## config.mk

```make
export PLATFORM = asap7
export DESIGN_NAME = jtag_vio_responder_flat
export DESIGN_NICKNAME = d
export VERILOG_FILES = /design/src/rtl/jtag_vio_responder_if.sv /design/src/rtl/jtag_vio_responder.sv /design/src/flat_wrapper.sv
export SDC_FILE = /design/constraint.sdc
export NUM_CORES = 1
export LEC_CHECK = 0
export BUFFER_PORTS_ARGS = -buffer_cell BUFx2_ASAP7_75t_R
export CAP_MARGIN = 20
export CELL_PAD_IN_SITES_DETAIL_PLACEMENT = 0
export CELL_PAD_IN_SITES_GLOBAL_PLACEMENT = 1
export CORE_UTILIZATION = 43
export CORNER = BC
export CTS_CLUSTER_DIAMETER = 25
export DETAILED_ROUTE_END_ITERATION = 6
export GPL_TIMING_DRIVEN = 0
export PLACE_DENSITY_LB_ADDON = 0.05
export SYNTH_ARGS = -nofsm -noshare
export SYNTH_HDL_FRONTEND = slang
export SYNTH_SLANG_ARGS = --single-unit
```

## constraint.sdc

```tcl
# times in ps, capacitances in fF
create_clock -name LCD_CLK -period 180 [get_ports LCD_CLK]
set_clock_uncertainty 10 [all_clocks]
set_input_delay 36 -clock LCD_CLK [delete_from_list [all_inputs] [get_ports LCD_CLK]]
set_output_delay 36 -clock LCD_CLK [all_outputs]
set_load 5 [all_outputs]
```

## src/rtl/jtag_vio_responder_if.sv

```systemverilog
// Override / readback bus between the JTAG VIO responder and the pixel path.
// The responder drives the override value, its enable and the update strobe;
// the consumer supplies the live values that the host reads back.
interface jtag_vio_responder_if #(
    parameter int DATA_W = 4
);
    logic [DATA_W-1:0] probe_in;
    logic [DATA_W-1:0] vio_data;
    logic              vio_en;
    logic              update_stb;

    modport master (
        input  probe_in,
        output vio_data,
        output vio_en,
        output update_stb
    );

    modport slave (
        output probe_in,
        input  vio_data,
        input  vio_en,
        input  update_stb
    );
endinterface

```

## src/rtl/jtag_vio_responder.sv

```systemverilog
// JTAG virtual I/O responder.
// The raw JTAG pins are oversampled in the LCD_CLK domain and drive a full
// 1149.1 TAP controller. One user data register (DATA_W data bits plus an
// enable bit on top) lets the host override the isam dout lanes and read
// back the live values. All other instruction codes select BYPASS.
module jtag_vio_responder #(
    parameter int              DATA_W      = 4,
    parameter int              IR_W        = 4,
    parameter logic [IR_W-1:0] USER_IR     = 4'hA,
    parameter int              SYNC_STAGES = 2
) (
    input  logic                 LCD_CLK,
    input  logic                 nRST,
    input  logic                 tck_i,
    input  logic                 tms_i,
    input  logic                 tdi_i,
    output logic                 tdo_o,
    output logic                 tdo_oe,
    output logic [3:0]           tap_state,
    jtag_vio_responder_if.master vio
);

    // Test-Logic-Reset is encoded as zero so the reset value of every
    // output, including the debug state bus, is all zeros.
    typedef enum logic [3:0] {
        ST_TLR        = 4'd0,
        ST_RTI        = 4'd1,
        ST_SEL_DR     = 4'd2,
        ST_CAPTURE_DR = 4'd3,
        ST_SHIFT_DR   = 4'd4,
        ST_EXIT1_DR   = 4'd5,
        ST_PAUSE_DR   = 4'd6,
        ST_EXIT2_DR   = 4'd7,
        ST_UPDATE_DR  = 4'd8,
        ST_SEL_IR     = 4'd9,
        ST_CAPTURE_IR = 4'd10,
        ST_SHIFT_IR   = 4'd11,
        ST_EXIT1_IR   = 4'd12,
        ST_PAUSE_IR   = 4'd13,
        ST_EXIT2_IR   = 4'd14,
        ST_UPDATE_IR  = 4'd15
    } tap_state_t;

    logic [SYNC_STAGES-1:0] tck_sync_r;
    logic [SYNC_STAGES-1:0] tms_sync_r;
    logic [SYNC_STAGES-1:0] tdi_sync_r;
    logic                   tck_dly_r;

    logic tck_s;
    logic tms_s;
    logic tdi_s;
    logic tck_rise_s;
    logic tck_fall_s;

    tap_state_t state_r;
    tap_state_t state_next_s;

    logic [IR_W-1:0]   ir_r;
    logic [IR_W-1:0]   ir_shift_r;
    logic [DATA_W:0]   dr_shift_r;
    logic              bypass_r;
    logic [DATA_W-1:0] vio_data_r;
    logic              vio_en_r;
    logic              update_stb_r;
    logic              tdo_r;
    logic              tdo_oe_r;
    logic              tdo_next_s;
    logic              tdo_oe_next_s;
    logic              user_sel_s;
    logic              enter_tlr_s;

    // tms and tdi are taken from the same stage as tck so they stay aligned.
    assign tck_s      = tck_sync_r[SYNC_STAGES-1];
    assign tms_s      = tms_sync_r[SYNC_STAGES-1];
    assign tdi_s      = tdi_sync_r[SYNC_STAGES-1];
    assign tck_rise_s = tck_s & ~tck_dly_r;
    assign tck_fall_s = ~tck_s & tck_dly_r;

    assign user_sel_s  = (ir_r == USER_IR);
    assign enter_tlr_s = tck_rise_s && (state_next_s == ST_TLR);

    // Synchronise the asynchronous JTAG pins and keep one delayed tck sample.
    always_ff @(posedge LCD_CLK or negedge nRST) begin
        if (!nRST) begin
            tck_sync_r <= {SYNC_STAGES{1'b0}};
            tms_sync_r <= {SYNC_STAGES{1'b0}};
            tdi_sync_r <= {SYNC_STAGES{1'b0}};
            tck_dly_r  <= 1'b0;
        end else begin
            tck_sync_r <= {tck_sync_r[SYNC_STAGES-2:0], tck_i};
            tms_sync_r <= {tms_sync_r[SYNC_STAGES-2:0], tms_i};
            tdi_sync_r <= {tdi_sync_r[SYNC_STAGES-2:0], tdi_i};
            tck_dly_r  <= tck_s;
        end
    end

    // TAP state register.
    always_ff @(posedge LCD_CLK or negedge nRST) begin
        if (!nRST) begin
            state_r <= ST_TLR;
        end else begin
            state_r <= state_next_s;
        end
    end

    // TAP next-state logic; the state only moves on a synchronised tck rise.
    always_comb begin
        state_next_s = state_r;
        if (tck_rise_s) begin
            case (state_r)
                ST_TLR:        state_next_s = tms_s ? ST_TLR       : ST_RTI;
                ST_RTI:        state_next_s = tms_s ? ST_SEL_DR    : ST_RTI;
                ST_SEL_DR:     state_next_s = tms_s ? ST_SEL_IR    : ST_CAPTURE_DR;
                ST_CAPTURE_DR: state_next_s = tms_s ? ST_EXIT1_DR  : ST_SHIFT_DR;
                ST_SHIFT_DR:   state_next_s = tms_s ? ST_EXIT1_DR  : ST_SHIFT_DR;
                ST_EXIT1_DR:   state_next_s = tms_s ? ST_UPDATE_DR : ST_PAUSE_DR;
                ST_PAUSE_DR:   state_next_s = tms_s ? ST_EXIT2_DR  : ST_PAUSE_DR;
                ST_EXIT2_DR:   state_next_s = tms_s ? ST_UPDATE_DR : ST_SHIFT_DR;
                ST_UPDATE_DR:  state_next_s = tms_s ? ST_SEL_DR    : ST_RTI;
                ST_SEL_IR:     state_next_s = tms_s ? ST_TLR       : ST_CAPTURE_IR;
                ST_CAPTURE_IR: state_next_s = tms_s ? ST_EXIT1_IR  : ST_SHIFT_IR;
                ST_SHIFT_IR:   state_next_s = tms_s ? ST_EXIT1_IR  : ST_SHIFT_IR;
                ST_EXIT1_IR:   state_next_s = tms_s ? ST_UPDATE_IR : ST_PAUSE_IR;
                ST_PAUSE_IR:   state_next_s = tms_s ? ST_EXIT2_IR  : ST_PAUSE_IR;
                ST_EXIT2_IR:   state_next_s = tms_s ? ST_UPDATE_IR : ST_SHIFT_IR;
                ST_UPDATE_IR:  state_next_s = tms_s ? ST_SEL_DR    : ST_RTI;
                default:       state_next_s = ST_TLR;
            endcase
        end else begin
            state_next_s = state_r;
        end
    end

    // Instruction path: capture pattern, LSB-first shift, and update into IR.
    always_ff @(posedge LCD_CLK or negedge nRST) begin
        if (!nRST) begin
            ir_r       <= {IR_W{1'b1}};
            ir_shift_r <= {IR_W{1'b0}};
        end else if (tck_rise_s) begin
            case (state_r)
                ST_CAPTURE_IR: ir_shift_r <= {{(IR_W-2){1'b0}}, 2'b01};
                ST_SHIFT_IR:   ir_shift_r <= {tdi_s, ir_shift_r[IR_W-1:1]};
                ST_UPDATE_IR:  ir_r       <= ir_shift_r;
                default:       ir_shift_r <= ir_shift_r;
            endcase
            if (enter_tlr_s) begin
                ir_r <= {IR_W{1'b1}};
            end
        end
    end

    // Data path: user DR / BYPASS capture and shift, override update and strobe.
    always_ff @(posedge LCD_CLK or negedge nRST) begin
        if (!nRST) begin
            dr_shift_r   <= {(DATA_W+1){1'b0}};
            bypass_r     <= 1'b0;
            vio_data_r   <= {DATA_W{1'b0}};
            vio_en_r     <= 1'b0;
            update_stb_r <= 1'b0;
        end else begin
            update_stb_r <= 1'b0;
            if (tck_rise_s) begin
                case (state_r)
                    ST_CAPTURE_DR: begin
                        if (user_sel_s) dr_shift_r <= {vio_en_r, vio.probe_in};
                        else            bypass_r   <= 1'b0;
                    end
                    ST_SHIFT_DR: begin
                        if (user_sel_s) dr_shift_r <= {tdi_s, dr_shift_r[DATA_W:1]};
                        else            bypass_r   <= tdi_s;
                    end
                    ST_UPDATE_DR: begin
                        if (user_sel_s) begin
                            vio_data_r   <= dr_shift_r[DATA_W-1:0];
                            vio_en_r     <= dr_shift_r[DATA_W];
                            update_stb_r <= 1'b1;
                        end
                    end
                    default: dr_shift_r <= dr_shift_r;
                endcase
                // Leaving override mode on a TAP reset; the last value is kept.
                if (enter_tlr_s) begin
                    vio_en_r <= 1'b0;
                end
            end
        end
    end

    // Select what tdo presents after the next falling tck edge.
    always_comb begin
        tdo_next_s    = 1'b0;
        tdo_oe_next_s = 1'b0;
        if (state_r == ST_SHIFT_IR) begin
            tdo_next_s    = ir_shift_r[0];
            tdo_oe_next_s = 1'b1;
        end else if (state_r == ST_SHIFT_DR) begin
            tdo_next_s    = user_sel_s ? dr_shift_r[0] : bypass_r;
            tdo_oe_next_s = 1'b1;
        end else begin
            tdo_next_s    = 1'b0;
            tdo_oe_next_s = 1'b0;
        end
    end

    // tdo and its enable change only on a synchronised tck fall.
    always_ff @(posedge LCD_CLK or negedge nRST) begin
        if (!nRST) begin
            tdo_r    <= 1'b0;
            tdo_oe_r <= 1'b0;
        end else if (tck_fall_s) begin
            tdo_r    <= tdo_next_s;
            tdo_oe_r <= tdo_oe_next_s;
        end
    end

    assign tdo_o          = tdo_r;
    assign tdo_oe         = tdo_oe_r;
    assign tap_state      = state_r;
    assign vio.vio_data   = vio_data_r;
    assign vio.vio_en     = vio_en_r;
    assign vio.update_stb = update_stb_r;

endmodule

```

## src/flat_wrapper.sv

```systemverilog
// flat-port wrapper written by rule: the top's interface ports become plain ports
module jtag_vio_responder_flat 
#(
    parameter int              DATA_W      = 4,
    parameter int              IR_W        = 4,
    parameter logic [IR_W-1:0] USER_IR     = 4'hA,
    parameter int              SYNC_STAGES = 2
)
  (LCD_CLK, nRST, tck_i, tms_i, tdi_i, tdo_o, tdo_oe, tap_state, vio_probe_in, vio_vio_data, vio_vio_en, vio_update_stb);
  jtag_vio_responder_if #(.DATA_W(DATA_W)) vio_i ();
  input  logic LCD_CLK;
  input  logic nRST;
  input  logic tck_i;
  input  logic tms_i;
  input  logic tdi_i;
  output logic tdo_o;
  output logic tdo_oe;
  output logic [3:0] tap_state;
  input wire logic [$bits(vio_i.probe_in)-1:0] vio_probe_in;
  output wire logic [$bits(vio_i.vio_data)-1:0] vio_vio_data;
  output wire logic [$bits(vio_i.vio_en)-1:0] vio_vio_en;
  output wire logic [$bits(vio_i.update_stb)-1:0] vio_update_stb;
  assign vio_i.probe_in = vio_probe_in;
  assign vio_vio_data = vio_i.vio_data;
  assign vio_vio_en = vio_i.vio_en;
  assign vio_update_stb = vio_i.update_stb;
  jtag_vio_responder #(.DATA_W(DATA_W), .IR_W(IR_W), .USER_IR(USER_IR), .SYNC_STAGES(SYNC_STAGES)) u_core (.LCD_CLK(LCD_CLK), .nRST(nRST), .tck_i(tck_i), .tms_i(tms_i), .tdi_i(tdi_i), .tdo_o(tdo_o), .tdo_oe(tdo_oe), .tap_state(tap_state), .vio(vio_i));
endmodule
```

# Word-level counts from Yosys, hierarchy flattened
# Cells that the tools add are included.
dict set report op_classes {
  n_mul 0
  eq_ne 20
  bitwise 4
  shifts 0
  magnitude_cmp 0
  div_mod_pow 0
  mux 34
  reduce_logical 17
  n_addsub 0
}
# op n
set op_table {}
lappend op_table {{one-hot mux 4 bit (12 select lines)} 1}
lappend op_table {{== test 4 bit (second input constant)} 9}
lappend op_table {{two-way mux 4 bit} 7}
lappend op_table {{== test 4 x 3 -> 1 bit (second input constant)} 4}
lappend op_table {{two-way mux 1 bit} 16}
lappend op_table {{two-way mux 5 bit} 2}
lappend op_table {{one-hot mux 5 bit (2 select lines)} 1}
lappend op_table {{nonzero test 2 bit} 5}
lappend op_table {{== test 4 x 2 -> 1 bit (second input constant)} 2}
lappend op_table {{zero test 4 bit} 2}
lappend op_table {{one-hot mux 4 bit (2 select lines)} 1}
lappend op_table {{AND reduction 4 bit} 2}
lappend op_table {{two-way mux 2 bit} 3}
lappend op_table {{two-way mux 3 bit} 2}
lappend op_table {{AND reduction 3 bit} 2}
lappend op_table {{== test 4 x 1 -> 1 bit (second input constant)} 1}
lappend op_table {{!= test 2 x 1 -> 1 bit (second input constant)} 2}
lappend op_table {{!= test 2 bit (second input constant)} 2}
lappend op_table {{AND reduction 2 bit} 2}
lappend op_table {{OR reduction 2 bit} 2}
lappend op_table {{OR reduction 3 bit} 1}
lappend op_table {{AND 1 bit} 2}
lappend op_table {{inverter 1 bit} 2}
lappend op_table {{one-hot mux 1 bit (2 select lines)} 1}
lappend op_table {{logical AND 1 bit} 1}
dict set report word_totals {
  out_inout_bits 12
  regBits 33
  n_memories 0
  wordCells 89
  latch_bits 0
  romBits 0
  ramBits 0
}

# Depth between registers and ports, before layout
# Gate-level depths: netlist (run 1).
dict set report logic_depth {
  ltp_word 8
  depth_mapped 7
}

# Worst setup path after synthesis (run 1)
# Ideal clock, no wire load.
dict set report synth_path {
  path_kind {reg2reg}
  startpoint {register u_core.state_r[3], in the netlist u_core.tap_state[3]}
  endpoint {register u_core.bypass_r}
  path_stages_with_launch 6
  path_buffers 1
  setup_slack_ps -11.6
  t_arrival_ps 166.3
  setup_time_ps 15.2
  period_less_slack_ps 191.6
  t_required_ps 154.8
  path_cell_list {DFFASRHQNx1 INVx2 OR3x1 BUFx3 OR4x1 OAI21x1}
}
dict set report synth_via {
  elab_chain_len 3
  word_cells_on_any_way 7
  classes_between {4 x eq/ne; 1 x mux; 2 x reduce/logical}
}
# item line
set synth_lines {}
lappend synth_lines {{from (decl)} jtag_vio_responder.sv:55} ;# tap_state_t state_r;
lappend synth_lines {{from (signal assigned)} jtag_vio_responder.sv:102} ;# state_r <= state_next_s;
lappend synth_lines {{== test 4 x 3 -> 1 bit / == test 4 x 2 -> 1 bit (equally long branches)} jtag_vio_responder.sv:163} ;# case (state_r)
lappend synth_lines {{!= test 2 bit (no source line) / nonzero test 2 bit (equally long branches)} -}
lappend synth_lines {{AND reduction 4 bit (no source line)} -}
lappend synth_lines {{to (signal assigned)} jtag_vio_responder.sv:170} ;# else bypass_r <= tdi_s;
lappend synth_lines {{to (decl)} jtag_vio_responder.sv:61} ;# logic bypass_r;
# Several ways; a longest one is shown, not always the timed one.
# A chain may end at the register's enable or synchronous reset.

# Worst setup path in the final report (run 1)
dict set report layout_path {
  startpoint {register u_core.state_r[2], in the netlist u_core.tap_state[2]}
  endpoint {register u_core.ir_shift_r[3]}
}
dict set report layout_via {
  elab_chain_len 3
  word_cells_on_any_way 5
  classes_between {2 x eq/ne; 1 x mux; 2 x reduce/logical}
}
# item line
set layout_lines {}
lappend layout_lines {{== test 4 bit} jtag_vio_responder.sv:140} ;# case (state_r)
lappend layout_lines {{nonzero test 2 bit (no source line)} -}
lappend layout_lines {{AND reduction 2 bit (no source line)} -}
lappend layout_lines {{to (signal assigned)} jtag_vio_responder.sv:141} ;# ST_CAPTURE_IR: ir_shift_r <= {{(IR_W-2){1'b0}}, 2'b01};
lappend layout_lines {{to (signal assigned)} jtag_vio_responder.sv:142} ;# ST_SHIFT_IR: ir_shift_r <= {tdi_s, ir_shift_r[IR_W-1:1]};
lappend layout_lines {{to (signal assigned)} jtag_vio_responder.sv:144} ;# default: ir_shift_r <= ir_shift_r;
lappend layout_lines {{to (decl)} jtag_vio_responder.sv:59} ;# logic [IR_W-1:0] ir_shift_r;
# Several ways; a longest one is shown, not always the timed one.

==> metrics.md, run 1 <==
| Metric | Value |
|---|---|
| Worst r2r src | u_core.tap_state[2] |
| Vias in the first global route | 1790 |
| Slew @ Worst Pin | 117.1 ps |
| DRC viols | 0 |
| Clock Pin Slew Worst Setup and Hold Paths | 25 ps |
| Yosys top cell area share | 48.92% |
| RSZ-0062 raised after global routing | yes |
| Final Hold Fails | 0 |
| Slowest stage delay, CP | 44 ps |
| Most area-consuming cells after synthesis | DFFASRHQNx1 49%, OA21x2 5.6%, NAND2x1 4.8%, INVx1 3.6%, AO21x1 3.4% |
| Chip Width | 9.711 um |
| CP delay by family, top | simple AND/OR/NAND/NOR gates |
| DR pass1 iterations | 3 |
| Num rows | 28 |
| CTS sink cnt | 33 |
| Flop-to-flop setup slack | -3 ps |
| Status | complete, but fails checks |
| Setup violations, final | 8 |
| Critical Path Start Type | flop |
| FFs w/ async S/R, synth | 100.0% |
| Via count | 1900 |
| Worst Path Required | 193 ps |
| Avg Vias per Cell | 6.090 |
| Tot Pwr | 1.149 mW |
| Top FF cell, synth | DFFASRHQNx1 |
| Flip-flop and latch count after synthesis | 33 |
| Crit Path Max Fanout | 9 |
| CTS Buffer Depth | 2 |
| Clock latency at the later pin of the worst-skew pair | 38 ps |
| Clock root buffer | BUFx2 |
| Final Max Slew Viols | 0 |
| Nets | 264 |
| Max-cap violations | 0 |
| First-pass GRT wire length | 825 um |
| Yosys warnings | 1 |
| Post-synth top area cell | DFFASRHQNx1 |
| Failing checks | negative setup slack |
| Diode count | 0 |
| Placed Area | 30.18 um^2 |
| Num ports | 21 |
| Hold Slack | 0.8475 ps |
| Pleak | 17.94 nW |
| Core ar. | 57.97 um^2 |
| CP endpoint kind | flop |
| Max Fclk | 5465 MHz |
| Synthesized area per cell | 0.1531 um^2 |
| WL final | 517 um |
| Worst slew margin | 63.40% |
| WL M3 | 274 um |
| Fin crit share | 101.7% |
| Switching power | 0.4639 mW |
| Worst setup margin | -2.998 ps |
| CP Buf/Inv Count | 2 |
| Share of cells above drive strength 1 | 43.75% |
| Mapped Area | 25.57 um^2 |
| Final global-route overflow total | 0 |
| Post-synth cell types | 36 |
| Crit path cell chain | BUFx6f -> INVx8 -> OR3x4 -> OR4x2 -> OAI22x1 |
| Crit Reg-Reg Endpoint | u_core.ir_shift_r[3] |
| Critical path class | reg2reg |
| Design Area, Final | 33.80 um^2 |
| Largest net degree at the start of global routing | 34 |
| Hold Path Class | in2async |
| Clock power share | 13.0% |
| Highest-delay cell along the critical path | DFFASRHQNx1 |
| Total GRT Usage | 6.727% |
| Comb pwr share | 54.6% |
| Worst vdd ir | 5.337 mV |
| Setup TNS | -14.27 ps |
| Die height | 9.711 um |
| Total CTS buffers | 5 |
| P per Cell Area | 33990 nW/um^2 |
| IO Port Bufs | 20 |
| Cell count after synthesis | 167 |
| Total die area | 94.30 um^2 |
| Sequential power share | 32.4% |
| Drt initial violations | 21 |
| GPL Wtd Cong | 0.5317 |
| H-tree levels | 2 |
| DRT M2 WL | 194 um |
| Starting Density | 44.11% |
| Sw Share | 40.38% |
| Critical Path AT | 196 ps |
| Synthesis-to-layout area growth | 32.16% |
| Top Metal Used | M5 |
| Min cycle time layout | 183.0 ps |
| Placed wire-length estimate | 342.8 um |
| CTS tree | built |
| Seq/Total Area, Yosys | 48.92% |
| WL per Instance | 1.657 um |
| Internal | 0.6849 mW |
| Routed Antenna Nets | 0 |
| Worst r2r path cells | 5 |
| Routed M4 length | 35 um |
==> state kept, by name, summed over array words and instances (netlist names) <==
register               count
u_core.tms_sync_r          2
u_core.bypass_r            1
u_core.tck_sync_r          2
u_core.tdi_sync_r          2
u_core.tck_dly_r           1
u_core.dr_shift_r          5
u_core.vio.vio_data        4
u_core.ir_r                4
u_core.tdo_o               1
u_core.tap_state           4
u_core.vio.vio_en          1
u_core.ir_shift_r          4
u_core.tdo_oe              1
u_core.vio.update_stb      1
==> timing repair <==
action / 4_1_cts / 5_1_grt
setup buffers: 18 / 2
gates resized for setup: 10 / 8
gates cloned: 1 / 2
hold buffers: 6 / 0
pin swaps: 10 / 12
endpoints found under the hold margin: 3 / 0
endpoints found under the setup margin: 26 / 23
==> through the flow <==
step	cells	setup WS, ps	utilization [%]
floorplan	199	-8.593	-
global placement	275	-13.19	52.06
detailed placement	275	-13.15	52.06
CTS	308	-1.456	57.44
global route	312	-8.357	58.30
finish	312	-2.998	58.30
==> power by group through the flow <==
stage	clock, mW	combinational (mW)	sequential [mW]
floorplan	0	0.419	0.382
global placement	0	0.486	0.389
detailed placement	0	0.491	0.390
CTS	0.154	0.600	0.372
global route	0.162	0.649	0.377
finish	0.149	0.627	0.372
==> area by class of cell <==
cell class,count,area [um^2]
fillers,327,24.17
flip-flops and latches,33,12.51
multi-input cells,101,11.24
repair buffers,48,4.010
well taps,56,1.633
tie cells,33,1.443
inverters,26,1.414
plain buffers,7,0.9477
clock buffers,7,0.5103
clock inverters,1,0.08748
==> synth_stat cells, drive strengths merged (5+ instances only) <==
cell type	instances
AND4	5
NOR2	6
NAND2	15
BUF	7
AOI22	5
OA21	14
DFFASRHQN	33
INV	26
OR3	10
OR4	6
AO21	10
==> routing by layer <==
metal  up-vias  global-route usage, %
M1         720                      -
M2        1070                  14.48
M3          92                  14.24
M4          18                  2.109
M5           0                  1.759
M6           0                      0
M7           -                      0
==> cells by family (layout without fill, tap and decap cells) <==
group | count (synthesis) | count (layout) | share of synthesized area (%)
AOI/OAI and AO/OA | 47 | 48 | 21.44
xor gates and xnor gates | 2 | 2 | 1.254
other | 1 | 33 | 0.1710
buffers and inverters | 33 | 89 | 8.267
and+or+nand+nor | 51 | 51 | 19.95
DFF | 33 | 33 | 48.92
==> cells in the final DEF, fill, tap and decap left out, types with 2 or more instances in the layout <==
master	count
OAI21x1	2
AO211x2	2
AND4x1	2
OA21x2	14
BUFx6f	8
OR3x1	6
AND2x2	4
OAI22x1	3
INVx2	2
NOR2x1	5
AO32x1	2
DFFASRHQNx1	33
BUFx2	31
AOI22x1	5
OA211x2	4
OR4x1	4
OR2x2	2
OR4x2	2
TIEHIx1	33
XOR2x2	2
OR3x4	3
BUFx3	22
AOI21x1	2
AO21x1	9
AND4x2	3
INVx1	20
NAND2x1	14
INVx4	2
==> how the worst max path moves through the flow <==
stage               cells past startpoint              endpoint                 from
finish                                  5  u_core.ir_shift_r[3]  u_core.tap_state[2]
detailed placement                      5  u_core.dr_shift_r[3]  u_core.tap_state[2]
global route                            5  u_core.ir_shift_r[3]  u_core.tap_state[0]
CTS                                     5  u_core.ir_shift_r[2]  u_core.tap_state[0]
global placement                        5  u_core.dr_shift_r[2]  u_core.tap_state[2]
floorplan                               5  u_core.dr_shift_r[1]  u_core.tap_state[2]
Note: power is estimated with default switching activity, not from simulation.
==> run 2, diff against run 1 <==
- CORE_UTILIZATION: 43 -> 45
- CTS_BUF_LIST: unset -> BUFx8_ASAP7_75t_R
==> run 2 against run 1 <==
  * The flow still finishes with violations (negative setup slack)
  * Worst setup slack better by 0.82 ps
  * Die area is 3.5% lower
  * Final cell count is 2.6% lower
  * Combinational power is 5.3% lower
  * Global-route usage is 0.32 points higher
  * Critical endpoint unchanged
  * Largest power group unchanged
==> metrics.md, run 2 (same netlist as run 1, synthesis figures left out) <==
| Metric | Value |
|---|---|
| Largest Register | u_core.dr_shift_r (unchanged) |
| Final Hold Fails | 0 (unchanged) |
| CTS sink cnt | 33 (unchanged) |
| Critical path class | reg2reg (unchanged) |
| WL per Instance | 1.582 um (was 1.657 um) |
| CP endpoint kind | flop (unchanged) |
| WL M3 | 259 um (was 274 um) |
| CTS Buffer Depth | 2 (unchanged) |
| RSZ-0062 raised after global routing | yes (unchanged) |
| Die height | 9.538 um (was 9.711 um) |
| Vias in the first global route | 1811 (was 1790) |
| Fin crit share | 101.2% (was 101.7%) |
| Worst slew margin | 65.32% (was 63.40%) |
| Pleak | 18.16 nW (was 17.94 nW) |
| Nets | 258 (was 264) |
| Worst vdd ir | 7.426 mV (was 5.337 mV) |
| Placed wire-length estimate | 337.8 um (was 342.8 um) |
| Placed cells | 273 (was 275) |
| Status | complete, but fails checks (unchanged) |
| Slew @ Worst Pin | 111.0 ps (was 117.1 ps) |
| Starting Density | 46.74% (was 44.11%) |
| H-tree levels | 2 (unchanged) |
| Avg Vias per Cell | 6.003 (was 6.090) |
| Synthesis-to-layout area growth | 32.16% (unchanged) |
| Share of cells above drive strength 1 | 42.00% (was 43.75%) |
| Final global-route overflow total | 0 (unchanged) |
| Final Max Slew Viols | 0 (unchanged) |
| Clock Pin Slew Worst Setup and Hold Paths | 12 ps (was 25 ps) |
| Placement Setup Slack | -13.36 ps (was -13.15 ps) |
| Routed M4 length | 26 um (was 35 um) |
| Critical Path AT | 193 ps (was 196 ps) |
| Design Area, Final | 33.80 um^2 (unchanged) |
| Routed Antenna Nets | 0 (unchanged) |
| Num rows | 27 (was 28) |
| Non-filler cells, final | 304 (was 312) |
| Critical Path Start Type | flop (unchanged) |
| Total die area | 90.97 um^2 (was 94.30 um^2) |
| Final core occ | 61.76% (was 58.30%) |
| Max-cap violations | 0 (unchanged) |
| DRC viols | 0 (unchanged) |
| Placed Area | 30.12 um^2 (was 30.18 um^2) |
| Hold Slack | 0.3064 ps (was 0.8475 ps) |
| WL final | 481 um (was 517 um) |
| Total CTS buffers | 5 (unchanged) |
| IO Port Bufs | 20 (unchanged) |
| Drt initial violations | 52 (was 21) |
| Min cycle time layout | 182.2 ps (was 183.0 ps) |
| Largest net degree at the start of global routing | 34 (unchanged) |
| DRT M2 WL | 181 um (was 194 um) |
| Clock root buffer | BUFx8 (was BUFx2) |
| Core ar. | 54.72 um^2 (was 57.97 um^2) |
| Max FFs per register | 5 (unchanged) |
| Failing checks | negative setup slack (unchanged) |
| First-pass GRT wire length | 819 um (was 825 um) |
| Crit Path Max Fanout | 7 (was 9) |
| Highest-count cells in the layout ignoring fill and taps | 33 x DFFASRHQNx1, 33 x TIEHIx1, 23 x BUFx2 (was 33 x DFFASRHQNx1, 33 x TIEHIx1, 31 x BUFx2) |
| Via count | 1825 (was 1900) |
| Tot Pwr | 1.227 mW (was 1.149 mW) |
| Diode count | 0 (unchanged) |
| Num ports | 21 (unchanged) |
| Setup violations, final | 7 (was 8) |
| Max Fclk | 5489 MHz (was 5465 MHz) |
| Chip Width | 9.538 um (was 9.711 um) |
| P per Cell Area | 36300 nW/um^2 (was 33990 nW/um^2) |
| CTS tree | built (unchanged) |
| Hold Path Class | in2reg (was in2async) |
| Setup TNS | -6.205 ps (was -14.27 ps) |
| Clock latency at the later pin of the worst-skew pair | 36 ps (was 38 ps) |
| Worst setup margin | -2.176 ps (was -2.998 ps) |
| DR pass1 iterations | 3 (unchanged) |
| Worst Path Required | 191 ps (was 193 ps) |
| GPL Wtd Cong | 0.5537 (was 0.5317) |
| Total GRT Usage | 7.047% (was 6.727%) |
[run 2: changes by cell type in the layout (fill, tap and decap cells not counted)]
cell / delta
AND2x2: -1
AND2x4: +1
BUFx2: -8
BUFx3: -4
BUFx4f: -1
BUFx8: +6
INVx2: +1
INVx4: -1
INVx5: +2
INVx6: -1
NOR2x1: +1
NOR2x2: -1
[run 2: worst max-delay path, cell delays in order (launching register included)]
cell         delay, ps
DFFASRHQNx1         43
BUFx6f              19
OR2x2               20
OR3x1               23
OR4x2               36
OAI22x1             14
[run 2: what timing repair did]
| action | 4_1_cts | 5_1_grt |
|---|---|---|
| hold buffers | 3 | 2 |
| setup buffers | 16 | 1 |
| setup endpoints to repair | 25 | 20 |
| pin swaps | 14 | 6 |
| endpoints found under the hold margin | 3 | 2 |
| resized for setup | 5 | 7 |
| gates cloned | 1 | 0 |
[run 2: layout make-up]
class | count | area [um^2]
fillers | 305 | 20.92
clock inverters | 2 | 0.1604
repair buffers | 42 | 3.455
clock buffers | 6 | 1.050
inverters | 26 | 1.400
tie cells | 33 | 1.443
well taps | 54 | 1.575
plain buffers | 7 | 0.9623
flip-flops and latches | 33 | 12.51
multi-input cells | 101 | 11.24
[run 2: power breakdown]
group	total, mW	internal, mW	switching, mW
clock	0.260	0.156	0.104
combinational	0.594	0.295	0.298
sequential	0.373	0.312	0.0609
[run 2: final timing paths]
| check | from | endpoint | depth (start not counted) | slack [ps] |
|---|---|---|---|---|
| setup / recovery | u_core.tap_state[0] | u_core.ir_shift_r[3] | 5 | -2 |
| hold / removal | tck_i | u_core.tck_sync_r[0] | 2 | 0.3 |
| setup reg to reg | u_core.tap_state[0] | u_core.ir_shift_r[3] | 5 | -2 |
| hold reg to reg | u_core.tms_sync_r[0] | u_core.tms_sync_r[1] | 1 | 21 |
| max in group asynchronous | nRST | u_core.ir_r[3] | 1 | 101 |
| min in group asynchronous | nRST | u_core.vio.vio_data[2] | 1 | 8 |
[run 2: metal layers]
| metal | vias to the layer above | part of all wire (%) | global-route usage (%) |
|---|---|---|---|
| M7 | - | 0 | 0 |
| M6 | 0 | 0 | 0 |
| M5 | 0 | 2.9 | 1.823 |
| M4 | 17 | 5.4 | 2.159 |
| M3 | 72 | 54 | 14.71 |
| M2 | 1028 | 38 | 15.54 |
| M1 | 708 | - | - |
==> run 3, diff against run 2 <==
--- a/constraint.sdc
+++ b/constraint.sdc
@@ -4,3 +4,3 @@
 set_input_delay 36 -clock LCD_CLK [delete_from_list [all_inputs] [get_ports LCD_CLK]]
 set_output_delay 36 -clock LCD_CLK [all_outputs]
-set_load 5 [all_outputs]
+set_load 0.5 [all_outputs]
==> run 3 against run 2 <==
  * The flow still finishes with violations (negative setup slack)
  * Clock power decreased by 8.1%
  * Global-route usage up 0.36 points
  * Via count is 5.1% higher
  * Non-clock buffer count up 6
  * Sequential cell count stayed put
  * Worst hold slack lost 0.22 ps
  * Register-to-register slack barely moved
  * Critical path type unchanged
==> metrics.md, run 3 (same netlist as run 1, synthesis figures left out) <==
| Metric | Value |
|---|---|
| Status | complete, but fails checks (unchanged) |
| Failing checks | negative setup slack (unchanged) |
| Flop-to-flop setup slack | -2 ps (about the same) |
| CTS sink cnt | 33 (unchanged) |
| Crit Path Max Fanout | 7 (unchanged) |
| Non-filler cells, final | 310 (was 304) |
| GPL Wtd Cong | 0.5224 (was 0.5537) |
| Critical path class | reg2reg (unchanged) |
| Largest net degree at the start of global routing | 34 (unchanged) |
| Routed M4 length | 40 um (was 26 um) |
| Clock root buffer | BUFx8 (unchanged) |
| WL M3 | 274 um (was 259 um) |
| Crit Reg-Reg Endpoint | u_core.dr_shift_r[3] (was u_core.ir_shift_r[3]) |
| Final Hold Fails | 0 (unchanged) |
| Diode count | 0 (unchanged) |
| Vias in the first global route | 1779 (was 1811) |
| Setup violations, final | 6 (was 7) |
| Die height | 9.538 um (unchanged) |
| RSZ-0062 raised after global routing | yes (unchanged) |
| Fin crit share | 100.9% (was 101.2%) |
| Hold Crit Start | tck_i (unchanged) |
| H-tree levels | 2 (unchanged) |
| WL per Instance | 1.677 um (was 1.582 um) |
| Highest-count cells in the layout ignoring fill and taps | 33 x DFFASRHQNx1, 33 x TIEHIx1, 25 x BUFx2 (was 33 x DFFASRHQNx1, 33 x TIEHIx1, 23 x BUFx2) |
| Synthesis-to-layout area growth | 34.72% (was 32.16%) |
| Worst hold path depth | 2 (unchanged) |
| Chip Width | 9.538 um (unchanged) |
| DRT M2 WL | 194 um (was 181 um) |
| Worst r2r src | u_core.tap_state[0] (unchanged) |
| Clock Pin Slew Worst Setup and Hold Paths | 12 ps (about the same) |
| Min cycle time layout | 181.6 ps (was 182.2 ps) |
| Avg Vias per Cell | 6.187 (was 6.003) |
| Worst Path Required | 193 ps (was 191 ps) |
| CP startpoint | u_core.tap_state[0] (unchanged) |
| Final global-route overflow total | 0 (unchanged) |
| Drt initial violations | 47 (was 52) |
| First-pass GRT wire length | 836 um (was 819 um) |
| CTS tree | built (unchanged) |
| Critical Path AT | 194 ps (was 193 ps) |
| Total die area | 90.97 um^2 (unchanged) |
| Routed Antenna Nets | 0 (unchanged) |
| Num ports | 21 (unchanged) |
| Num rows | 27 (unchanged) |
| P per Cell Area | 35280 nW/um^2 (was 36300 nW/um^2) |
| DRC viols | 0 (unchanged) |
| Max FFs per register | 5 (unchanged) |
| Total CTS buffers | 5 (unchanged) |
| CP endpoint kind | flop (unchanged) |
| Worst setup margin | -1.580 ps (was -2.176 ps) |
| Core ar. | 54.72 um^2 (unchanged) |
| Hold Path Class | in2reg (unchanged) |
| IO Port Bufs | 20 (unchanged) |
| Largest Register | u_core.dr_shift_r (unchanged) |
| Worst r2r path cells | 7 (was 5) |
| Placement Setup Slack | -13.39 ps (was -13.36 ps) |
| Area of the multi-input gates | 11.36 um^2 (was 11.24 um^2) |
| CTS Buffer Depth | 2 (unchanged) |
| Nets | 264 (was 258) |
| Total GRT Usage | 7.407% (was 7.047%) |
| Via count | 1918 (was 1825) |
| Slew @ Worst Pin | 111.8 ps (was 111.0 ps) |
| Pleak | 18.76 nW (was 18.16 nW) |
| DR pass1 iterations | 2 (was 3) |
| FF/Latch Area | 12.51 um^2 (unchanged) |
| Placed cells | 273 (unchanged) |
| Critical Path Start Type | flop (unchanged) |
| WL final | 520 um (was 481 um) |
| Final Max Slew Viols | 0 (unchanged) |
| Worst vdd ir | 8.129 mV (was 7.426 mV) |
| Worst slew margin | 65.08% (was 65.32%) |
| Max Fclk | 5507 MHz (was 5489 MHz) |
| Top Metal Used | M5 (unchanged) |
| Hold endpoint | u_core.tck_sync_r[0] (unchanged) |
| Placed wire-length estimate | 338.5 um (was 337.8 um) |
| Fillers | 298 (was 305) |
| Max-cap violations | 0 (unchanged) |
| Share of cells above drive strength 1 | 44.14% (was 42.00%) |
| Clock latency at the later pin of the worst-skew pair | 36 ps (about the same) |
| Starting Density | 46.74% (unchanged) |
==> run 3: changes by cell type in the layout (fill, tap and decap cells not counted), sizes merged <==
cell	previous run	this run
INV	28	29
BUF	55	60
==> run 3: repair_timing <==
item | in CTS | in global routing
setup buffers | 20 | 3
hold endpoints to repair | 3 | 1
resized for setup | 8 | 8
pin swaps | 11 | 18
setup endpoints to repair | 23 | 20
cloned | 3 | 0
hold buffers | 3 | 1
==> run 3: worst max-delay path by stage <==
stage / slack, ps / endpoint / cells past startpoint
after global placement: -13 / u_core.dr_shift_r[3] / 5
after global routing: -5 / u_core.dr_shift_r[2] / 6
final: -2 / u_core.dr_shift_r[3] / 7
after detailed placement: -13 / u_core.dr_shift_r[4] / 5
after CTS: -2 / u_core.ir_shift_r[1] / 4
after floorplan: -4 / u_core.dr_shift_r[1] / 5
==> run 3: routing by layer <==
layer  GRT usage (%)  up-vias
M1                 -      720
M2             16.03     1089
M3             15.60       92
M4             2.435       17
M5             1.871        0
M6                 0        0
M7                 0        -
==> run 3: critical path: stages (launching register included) <==
cell,delay [ps]
DFFASRHQNx1,42
BUFx6f,17
NAND2x2,11
OR3x2,32
BUFx6f,18
NOR2x1,7
AO21x1,12
OA21x2,15
==> run 3: per-stage QoR <==
| step | area, um^2 | TNS, ps | util [%] | hold WS, ps | power [mW] |
|---|---|---|---|---|---|
| finish | 34.45 | -6.141 | 62.96 | 0.08447 | 1.215 |
| floorplan | 27.02 | -22.00 | - | 0.2083 | 0.7550 |
| global placement | 30.05 | -175.7 | 54.92 | 20.90 | 0.8280 |
| detailed placement | 30.05 | -184.3 | 54.92 | 21.40 | 0.8339 |
| CTS | 33.80 | -2.017 | 61.76 | 0.1828 | 1.179 |
| global route | 34.45 | -43.04 | 62.96 | 0.1128 | 1.248 |
==> run 3: layout make-up <==
cell class | count | share of cell area (%)
Buffer | 6 | 2.328
Multi-Input combinational cell | 101 | 32.97
Tie cell | 33 | 4.190
Clock inverter | 3 | 0.5925
Clock buffer | 5 | 2.539
Tap cell | 54 | 4.570
Sequential cell | 33 | 36.31
Timing Repair Buffer | 49 | 12.61
Inverter | 26 | 3.893
==> run 3: power breakdown <==
| group | internal [mW] | total [mW] | leakage, nW | switching [mW] |
|---|---|---|---|---|
| combinational | 0.330 | 0.603 | 14.2 | 0.273 |
| clock | 0.132 | 0.239 | 0.892 | 0.106 |
| sequential | 0.312 | 0.373 | 3.63 | 0.0610 |
